==> src/rtl/bcd_scan_7seg.sv <==
// bcd_scan_7seg: five-digit multiplexed 7-segment scanner with double-buffered BCD load and leading-zero blanking
module bcd_scan_7seg #(
    parameter int PRESCALE = 50000
) (
    input  logic       clk,
    input  logic       rst,
    input  logic       load,
    input  logic [3:0] BCD_0,
    input  logic [3:0] BCD_1,
    input  logic [3:0] BCD_2,
    input  logic [3:0] BCD_3,
    input  logic [3:0] BCD_4,
    input  logic       blank_en,
    output logic [6:0] SEG,
    output logic [4:0] DIG_EN,
    output logic       frame_done
);
    localparam int CW = $clog2(PRESCALE);
    logic [CW-1:0] cnt_q;
    logic [2:0]    idx_q;
    logic [19:0]   pend_q, disp_q;
    logic          pend_v_q;
    logic          tick, wrap, blank;
    logic [3:0]    digit;
    logic [6:0]    seg_d;
    assign tick       = cnt_q == CW'(PRESCALE - 1);
    assign wrap       = tick && idx_q == 3'd4;
    assign frame_done = wrap;
    assign digit      = disp_q[{idx_q, 2'b00} +: 4];
    // digits idx..4 are all zero exactly when the display shifted down to idx is zero
    assign blank      = blank_en && idx_q != 3'd0 && (disp_q >> {idx_q, 2'b00}) == 20'd0;
    always_comb begin
        case (digit)
            4'd0:    seg_d = 7'b1000000;
            4'd1:    seg_d = 7'b1111001;
            4'd2:    seg_d = 7'b0100100;
            4'd3:    seg_d = 7'b0110000;
            4'd4:    seg_d = 7'b0011001;
            4'd5:    seg_d = 7'b0010010;
            4'd6:    seg_d = 7'b0000010;
            4'd7:    seg_d = 7'b1111000;
            4'd8:    seg_d = 7'b0000000;
            4'd9:    seg_d = 7'b0010000;
            default: seg_d = 7'b0000110;
        endcase
    end
    always_ff @(posedge clk) begin
        if (rst) begin
            cnt_q    <= '0;
            idx_q    <= '0;
            pend_q   <= '0;
            pend_v_q <= 1'b0;
            disp_q   <= '0;
            SEG      <= 7'h7f;
            DIG_EN   <= 5'h1f;
        end else begin
            cnt_q <= tick ? '0 : cnt_q + 1'b1;
            if (tick) idx_q <= wrap ? 3'd0 : idx_q + 3'd1;
            if (wrap && pend_v_q) disp_q <= pend_q;
            if (load) pend_q <= {BCD_4, BCD_3, BCD_2, BCD_1, BCD_0};
            // a load landing on the wrap survives as the next frame's pending data
            pend_v_q <= load || (pend_v_q && !wrap);
            SEG      <= blank ? 7'h7f : seg_d;
            DIG_EN   <= ~(5'd1 << idx_q);
        end
    end
endmodule

==> config.mk <==
export PLATFORM = asap7
export DESIGN_NAME = bcd_scan_7seg
export DESIGN_NICKNAME = d
export VERILOG_FILES = /design/src/rtl/bcd_scan_7seg.sv
export SDC_FILE = /design/constraint.sdc
export NUM_CORES = 1
export LEC_CHECK = 0
export ABC_AREA = 1
export BUFFER_PORTS_ARGS = -buffer_cell BUFx4_ASAP7_75t_R
export CORE_ASPECT_RATIO = 1.5
export CORE_UTILIZATION = 30
export CORNER = WC
export CTS_BUF_LIST = BUFx16f_ASAP7_75t_R
export CTS_CLUSTER_DIAMETER = 5
export DETAILED_ROUTE_END_ITERATION = 10
export PLACE_DENSITY = 0.6
export SLEW_MARGIN = 30
export SYNTH_ARGS = -nofsm -noshare
export SYNTH_HDL_FRONTEND = slang
export SYNTH_SLANG_ARGS = --single-unit
==> constraint.sdc <==
# times in ps, capacitances in fF
create_clock -name clk -period 435 [get_ports clk]
set_clock_uncertainty 5 [all_clocks]
set_input_delay 87 -clock clk [delete_from_list [all_inputs] [get_ports clk]]
set_output_delay 87 -clock clk [all_outputs]
set_load 1 [all_outputs]
==> results of run 1 <==
[state kept, by name, summed over array words and instances (netlist names)]
| name | count |
|---|---|
| DIG_EN | 5 |
| SEG | 7 |
| cnt_q | 16 |
| disp_q | 20 |
| idx_q | 3 |
| pend_q | 20 |
| pend_v_q | 1 |
[kinds of logic after synthesis]
group / Yosys count / share of synthesized area [%]
buf+inv: 115 / 10.9
simple gates: 155 / 27.8
flops: 72 / 35.8
compound gates: 131 / 24.9
xor+xnor: 2 / 0.547
[layer usage]
| metal | vias to the layer above | routed length, microns | track usage, % |
|---|---|---|---|
| M5 | 0 | 35 | 1.99 |
| M3 | 123 | 594 | 11.9 |
| M7 | - | 0 | 0 |
| M6 | 0 | 0 | 0 |
| M2 | 2073 | 384 | 10.4 |
| M1 | 1683 | - | - |
| M4 | 28 | 52 | 1.78 |
[where the power goes]
group	total (W)	switching, W	internal, W
Clock	0.000196	0.0000699	0.000126
Sequential	0.000162	0.00000139	0.000160
Combinational	0.0000301	0.0000150	0.0000143
Total	0.000388	0.0000863	0.000301
[how the worst max path moves through the flow]
stage,endpoint,slack (ps),cells after the start
after floorplan,SEG[0],14,8
after global routing,frame_done,-18,5
final,frame_done,-2,5
after global placement,SEG[1],7,11
after CTS,frame_done,-5,5
after detailed placement,disp_q[16],0.2,7
[cell usage in the layout (no fill, tap or decap), drive strengths merged, types with 15 or more instances in the layout]
cell type  Yosys  layout
AND3          15      15
OA21          43      43
NOR2          38      39
AOI21         42      42
BUF           23     104
NAND2         46      46
DFFHQN        72      72
INV           92      98
NAND3         27      27
OAI21         42      42
[worst max-delay path, delay by kind of cell, from the launching register on]
| family | cells | cell delay (ps) |
|---|---|---|
| simple gates | 2 | 114 |
| buf+inv | 3 | 84 |
| flops | 1 | 81 |
[through the flow]
stage / setup WS (ps) / area [sq um] / hold slack, ps / setup TNS [ps] / util [%]
after floorplan: 14.1 / 58.6 / 79.5 / 0 / -
after global placement: 7.28 / 67.0 / 85.8 / 0 / 34.7
after detailed placement: 0.217 / 67.0 / 87.9 / 0 / 34.7
after CTS: -5.24 / 71.4 / 55.3 / -5.24 / 37.0
after global routing: -17.6 / 72.8 / 55.9 / -120 / 37.8
final: -2.00 / 72.8 / 55.1 / -2.71 / 37.8
[area by class of cell]
class / count / area share (%)
inverters: 92 / 5.83
multi-input cells: 289 / 43.3
clock inverters: 6 / 0.561
flip-flops and latches: 72 / 28.9
repair buffers: 94 / 12.0
clock buffers: 10 / 4.40
well taps: 126 / 5.05
[repair_timing]
item / CTS / global route
setup endpoints to repair: 14 / 25
resized for setup: 7 / 9
pin swaps: 4 / 9
setup buffers: 7 / 12
cloned: 0 / 2
==> flow_summary.ini, run 1 <==
[hold_path]
whs_path_depth = 2
worstHoldStart = rst
whs_endpoint = disp_q[2]
min_path_type = in -> reg

[cells_and_area]
final_cells = 689
drive_above_1_share_pct = 32.9
fillers = 948
n_antenna_cell = 0
multi_input_area_sq_um = 31.5
layout.nets = 582
seqCellArea_sq_um = 21.0
area_growth_pct = 24.2

[clocking]
clk_pin_slew_ps = 16
cts_root_buf = BUFx16f
clk_latency_ps = 70
postCtsHoldBufs = 0
numCtsBuffers = 9
cts_sinks = 72
cts_tree = built
h-tree-depth = 3
clock_path_buffers = 2

[route]
wire_per_inst_microns = 1.55
drt_iter0_drc = 67
routed_wl_mm = 1.07
vias_per_cell = 5.67
dr_total_vias = 3907
drcViolationCount = 0
firstDrtPassIters = 3
ant_nets = 0

[worst_setup_path]
startpoint_type = flop
path_class = reg -> out
reg2reg_from = idx_q[0]
r2r_end = SEG[0]
worst-r2r-setup-slack_ps = -0.7
critPathRequiredTime_ps = 343
rr_worst_depth = 10
worstPathCellList = INVx1 > BUFx3 > AND4x1 > AND5x1 > BUFx4f
critPathMaxStageDelay_ps = 81
endpoint_kind = primary output
crit_path_top_delay_cell = DFFHQNx1
crit_start = cnt_q[8]
crit_arrival_ps = 345
cp_max_fo = 2

[global_routing]
grt_first_pass_wirelength_mm = 1.77
grt_max_degree = 23
grt_pass1_vias = 3881
grt_use_total_pct = 5.40
grt.overflow.total = 0

[logic_synthesis]
synth_top_area_cell = DFFHQNx1
seq_area_frac_synth_pct = 35.8
syn-num-nets = 499
synth.top_cells.by_count = 89 x INVx1, 72 x DFFHQNx1, 44 x NAND2x1, 43 x OA21x2
synth_cells = 475
syn_area_per_cell_sq_um = 0.123
synth.area.top_cells = DFFHQNx1 36%, AOI21x1 8.4%, OAI21x1 8.4%
synth_top_area_share_pct = 35.8
ys_warn_count = 1
syn_area_sq_um = 58.6
synth.distinct_cells = 31
synth-seq-cells = 72
ys_async_sr_fraction_pct = 0
ys.flop_type = DFFHQNx1
yosysMostFrequentCell = INVx1

[placed_design]
io_buffers = 36
gp_congestion = 0.566
hpwlAfterDp_microns = 848
placedCellCount = 653

[pwr]
p_per_area_mw_per_mm2 = 5330
leakagePower_nw = 974
irDropWorstVdd_v = 0.00185
total_power_w = 0.000388

[sta]
min_period_over_period_pct = 100
setup_viol = 3
setup_ws_ps = -2.00
drv_slew = 0
slew_headroom_pct = 35.8
final_hold_viol_count = 0
min_period_ps = 437
rsz0062_at_grt = yes
fmax_ghz = 2.29
worst_pin_slew_ps = 205

[job]
maxCapViolCount = 0

[floorplanning]
start_util_pct = 30.4
die_area_sq_um = 257
ios = 37
row_count = 63
dieHeight_microns = 19.1
fp.coreArea_sq_um = 193
die_w_microns = 13.4

[outcome]
status = complete, but fails checks
violations = negative setup slack
Note: power is estimated with default switching activity, not from simulation.
==> run 2, diff against run 1 <==
--- a/config.mk
+++ b/config.mk
@@ -13,7 +13,7 @@
 export CTS_BUF_LIST = BUFx16f_ASAP7_75t_R
 export CTS_CLUSTER_DIAMETER = 5
 export DETAILED_ROUTE_END_ITERATION = 10
-export PLACE_DENSITY = 0.6
+export PLACE_DENSITY_LB_ADDON = 0.1
 export SLEW_MARGIN = 30
 export SYNTH_ARGS = -nofsm -noshare
 export SYNTH_HDL_FRONTEND = slang
==> flow_summary.ini, run 2 (synthesis results as in run 1) <==
[sta]
fmax_ghz = 2.32
slew_headroom_pct = 35.6
min_period_ps = 431
worst_pin_slew_ps = 206
setup_viol = 0
final_hold_viol_count = 0
tns_ps = 0
setup_ws_ps = 4.33
drv_slew = 0
min_period_over_period_pct = 99.0
rsz0062_at_grt = yes

[hold_path]
min_path_type = in -> reg

[clocking]
clk_pin_slew_ps = 16
cts_tree = built
cts_root_buf = BUFx16f
clk_latency_ps = 67
cts_sinks = 72
clock_path_buffers = 2
postCtsHoldBufs = 0
numCtsBuffers = 9
h-tree-depth = 3

[worst_setup_path]
endpoint_kind = flop
worst-r2r-setup-slack_ps = 4
critPathRequiredTime_ps = 483
path_class = reg -> reg
startpoint_type = flop
critPathMostFrequentCell = BUFx6f
cp_max_fo = 7
critPathMaxStageDelay_ps = 108
worstPathCellList = BUFx6f > INVx8 > BUFx6f > NAND2x1 > AO21x1 > NAND2x1 > AOI21x1 > AND2x2 > AOI21x1 > BUFx6f > OAI21x1
crit_path_top_delay_cell = DFFHQNx2
crit_arrival_ps = 479

[global_routing]
grt_use_total_pct = 5.94
grt_max_degree = 24
grt_pass1_vias = 4006
grt.overflow.total = 0
grt_first_pass_wirelength_mm = 1.91

[route]
dr_total_vias = 3904
drt_iter0_drc = 37
ant_nets = 0
firstDrtPassIters = 3
routed_wl_mm = 1.15
vias_per_cell = 5.63
drcViolationCount = 0
wire_per_inst_microns = 1.65

[cells_and_area]
top_regs = disp_q (20), pend_q (20), cnt_q (16)
area_growth_pct = 25.7
final_cell_mix = 84 x INVx1, 70 x DFFHQNx1, 43 x OA21x2, 42 x AOI21x1, 42 x OAI21x1
final_common_cell = INVx1
final_cells = 694
n_antenna_cell = 0
layout.nets = 587
drive_above_1_share_pct = 35.0

[pwr]
p_per_area_mw_per_mm2 = 5120
switching_power_w = 0.0000867
p_int_w = 0.000289
total_power_w = 0.000377
pwr-share-comb_pct = 7.9
p_clk_share_pct = 49.2
leakagePower_nw = 996
switching_share_pct = 23.0
irDropWorstVdd_v = 0.00174
p_seq_share_pct = 42.9

[floorplanning]
die_area_sq_um = 257
ios = 37
dieHeight_microns = 19.1
fp.coreArea_sq_um = 193
start_util_pct = 30.4
die_w_microns = 13.4
row_count = 63

[outcome]
status = finished clean

[placed_design]
placedCellCount = 652
gp_congestion = 0.531
io_buffers = 36
place_ws_ps = 0.0708
hpwlAfterDp_microns = 908

[job]
maxCapViolCount = 0
[run 2: changes by cell type in the layout (fill, tap and decap cells not counted), moves of 3 or more]
cell,delta
INVx1,-3
BUFx2,-4
BUFx4f,-3
BUFx3,+8
BUFx6f,+5
[run 2: critical path, delay by kind of cell, from the launching register on]
kind	cells	cell delay, ps
buffers and inverters	4	132
DFF	1	108
AOI/OAI and AO/OA	4	96
and+or+nand+nor	3	74
[run 2: area by class of cell]
type	instances	area (sq um)
repair buffers	100	9.40
flip-flops and latches	72	21.0
clock inverters	7	0.481
multi-input cells	288	32.0
fillers	995	119
well taps	126	3.67
clock buffers	9	2.89
inverters	92	4.26
[run 2: per-layer routing]
metal	part of all wire [%]	track usage (%)	up-vias	routed length (microns)
M7	0	0	-	0
M6	0	0	0	0
M5	3.0	2.14	0	35
M4	3.9	1.61	29	45
M3	57	13.7	83	653
M2	36	11.1	2101	413
M1	-	-	1691	-
[run 2: final timing paths]
| kind | start | endpoint | cells past startpoint |
|---|---|---|---|
| setup / recovery | idx_q[0] | SEG[5] | 11 |
| hold / removal | rst | disp_q[4] | 2 |
| hold reg to reg | disp_q[7] | disp_q[7] | 3 |
| setup reg to reg | idx_q[0] | SEG[5] | 11 |
[run 2: timing repair]
item,in CTS,in global routing
pin swaps,3,14
setup buffers,10,16
cloned,0,0
endpoints found under the setup margin,2,12
resized for setup,9,23
[run 2: power by group through the flow]
stage | Clock, W | Sequential, W | Combinational (W)
final | 0.000186 | 0.000162 | 0.0000298
after global routing | 0.000193 | 0.000162 | 0.0000318
after CTS | 0.000188 | 0.000162 | 0.0000299
after detailed placement | 0 | 0.000166 | 0.0000294
after global placement | 0 | 0.000166 | 0.0000295
after floorplan | 0 | 0.000165 | 0.0000217
[run 2: per-stage QoR]
stage | instance area, sq um | hold slack, ps | util [%]
after floorplan | 58.6 | 79.5 | -
after global placement | 67.0 | 94.4 | 34.7
after detailed placement | 67.0 | 94.6 | 34.7
after CTS | 71.4 | 59.4 | 37.0
after global routing | 73.7 | 61.5 | 38.2
final | 73.7 | 59.0 | 38.2
==> run 3, diff against run 2 <==
--- a/config.mk
+++ b/config.mk
@@ -7,8 +7,10 @@
 export LEC_CHECK = 0
 export ABC_AREA = 1
 export BUFFER_PORTS_ARGS = -buffer_cell BUFx4_ASAP7_75t_R
+export CELL_PAD_IN_SITES_DETAIL_PLACEMENT = 0
+export CELL_PAD_IN_SITES_GLOBAL_PLACEMENT = 1
 export CORE_ASPECT_RATIO = 1.5
-export CORE_UTILIZATION = 30
+export CORE_UTILIZATION = 40
 export CORNER = WC
 export CTS_BUF_LIST = BUFx16f_ASAP7_75t_R
 export CTS_CLUSTER_DIAMETER = 5
==> flow_summary.ini, run 3 (synthesis results as in run 1) <==
[global_routing]
grt_max_degree = 23
grt_pass1_vias = 3795
grt.overflow.total = 0
grt_use_total_pct = 6.87
grt_first_pass_wirelength_mm = 1.74

[sta]
slew_headroom_pct = 36.3
final_hold_viol_count = 0
fmax_ghz = 2.30
rsz0062_at_grt = yes
drv_slew = 0
tns_ps = 0
min_period_over_period_pct = 99.8
min_period_ps = 434
worst_pin_slew_ps = 204
setup_viol = 0

[floorplanning]
row_count = 54
die_w_microns = 11.9
start_util_pct = 40.9
fp.coreArea_sq_um = 143
dieHeight_microns = 16.8
ios = 37
die_area_sq_um = 200

[worst_setup_path]
critPathMaxStageDelay_ps = 107
cp_max_fo = 7
crit_path_top_delay_cell = DFFHQNx2
startpoint_type = flop
crit_arrival_ps = 468
path_class = reg -> reg
rr_worst_depth = 10
endpoint_kind = flop
worstPathCellList = BUFx6f > BUFx3 > NAND2x1 > AO21x1 > NAND2x1 > AOI21x1 > AND2x2 > AOI21x1 > BUFx6f > OAI21x1
critPathRequiredTime_ps = 468

[route]
firstDrtPassIters = 2
dr_total_vias = 3856
routed_wl_mm = 1.06
ant_nets = 0
wire_per_inst_microns = 1.60
drt_iter0_drc = 34
drcViolationCount = 0
vias_per_cell = 5.81

[clocking]
clk_pin_slew_ps = 15
numCtsBuffers = 9
clk_latency_ps = 66
h-tree-depth = 3
postCtsHoldBufs = 0
cts_tree = built
cts_sinks = 72
cts_root_buf = BUFx16f
clock_path_buffers = 2

[cells_and_area]
final_cells = 664
drive_above_1_share_pct = 32.6
n_antenna_cell = 0
layout.nets = 575
seqCellArea_sq_um = 21.0
final_common_cell = INVx1
fillers = 790
final_cell_mix = 86 x INVx1, 70 x DFFHQNx1, 43 x NAND2x1, 43 x OA21x2
stdcell_area_sq_um = 72.1
utilization_pct = 50.3
area_growth_pct = 22.9
multi_input_area_sq_um = 31.7
top_regs = disp_q (20), pend_q (20), cnt_q (16)

[pwr]
pwr-share-comb_pct = 7.5
leakagePower_nw = 966
p_seq_share_pct = 40.6
p_per_area_mw_per_mm2 = 5520
irDropWorstVdd_v = 0.00231
switching_power_w = 0.0000852
p_int_w = 0.000312
switching_share_pct = 21.4
p_clk_share_pct = 51.9

[hold_path]
min_path_type = in -> reg
whs_path_depth = 2

[job]
maxCapViolCount = 0

[placed_design]
gp_congestion = 0.543
io_buffers = 36
hpwlAfterDp_microns = 844
placedCellCount = 632
dpl_cell_area_sq_um = 66.3

[outcome]
status = finished clean
-- run 3: cell count changes in the layout (fill, tap and decap cells not counted), moves of 2 or more --
cell,delta
BUFx16f,+2
BUFx2,-6
BUFx3,-2
BUFx6f,-5
INVx1,+2
INVx3,-2
NAND2x1,+2
NAND2x2,-2
-- run 3: power groups by stage --
stage               clock network [W]   logic, W  registers [W]
floorplan                           0  0.0000217       0.000165
global placement                    0  0.0000296       0.000165
detailed placement                  0  0.0000295       0.000165
CTS                          0.000208  0.0000303       0.000162
global route                 0.000213  0.0000315       0.000162
finish                       0.000207  0.0000299       0.000162
-- run 3: final timing paths --
path	slack (ps)	to	from
setup / recovery	0.8	SEG[3]	idx_q[0]
hold reg to reg	87	cnt_q[11]	cnt_q[11]
hold / removal	54	disp_q[5]	rst
setup reg to reg	0.8	SEG[3]	idx_q[0]
-- run 3: critical path, delay by kind of cell (launching register included) --
kind / cells / cell delay [ps]
DFF: 1 / 107
and+or+nand+nor: 3 / 76
AOI/OAI and AO/OA: 4 / 97
buffers and inverters: 3 / 122
-- run 3: per-layer routing --
layer / GRT usage [%] / vias to the layer above / routed length, microns
M5: 2.22 / 0 / 36
M6: 0 / 0 / 0
M4: 2.04 / 30 / 50
M3: 15.7 / 89 / 597
M2: 13.1 / 2069 / 379
M1: - / 1668 / -
M7: 0 / - / 0
-- run 3: final cells by class --
| type | instances | share of cell area [%] |
|---|---|---|
| clock buffers | 11 | 4.89 |
| clock inverters | 5 | 0.445 |
| inverters | 92 | 5.82 |
| multi-input cells | 288 | 44.0 |
| flip-flops and latches | 72 | 29.2 |
| well taps | 108 | 4.37 |
| repair buffers | 88 | 11.3 |
-- run 3: what timing repair did --
item / CTS / global route
setup buffers: 11 / 5
setup endpoints to repair: 8 / 32
resized for setup: 9 / 5
pin swaps: 5 / 1
-- run 3: per-stage QoR --
step                      worst slack (ps)  power, W  hold WS [ps]
final                                0.762  0.000398          54.2
after global routing                 -14.0  0.000406          53.0
after CTS                            -1.56  0.000400          53.3
after detailed placement             0.153  0.000195          84.7
after global placement                1.28  0.000195          84.1
after floorplan                       14.1  0.000187          79.5
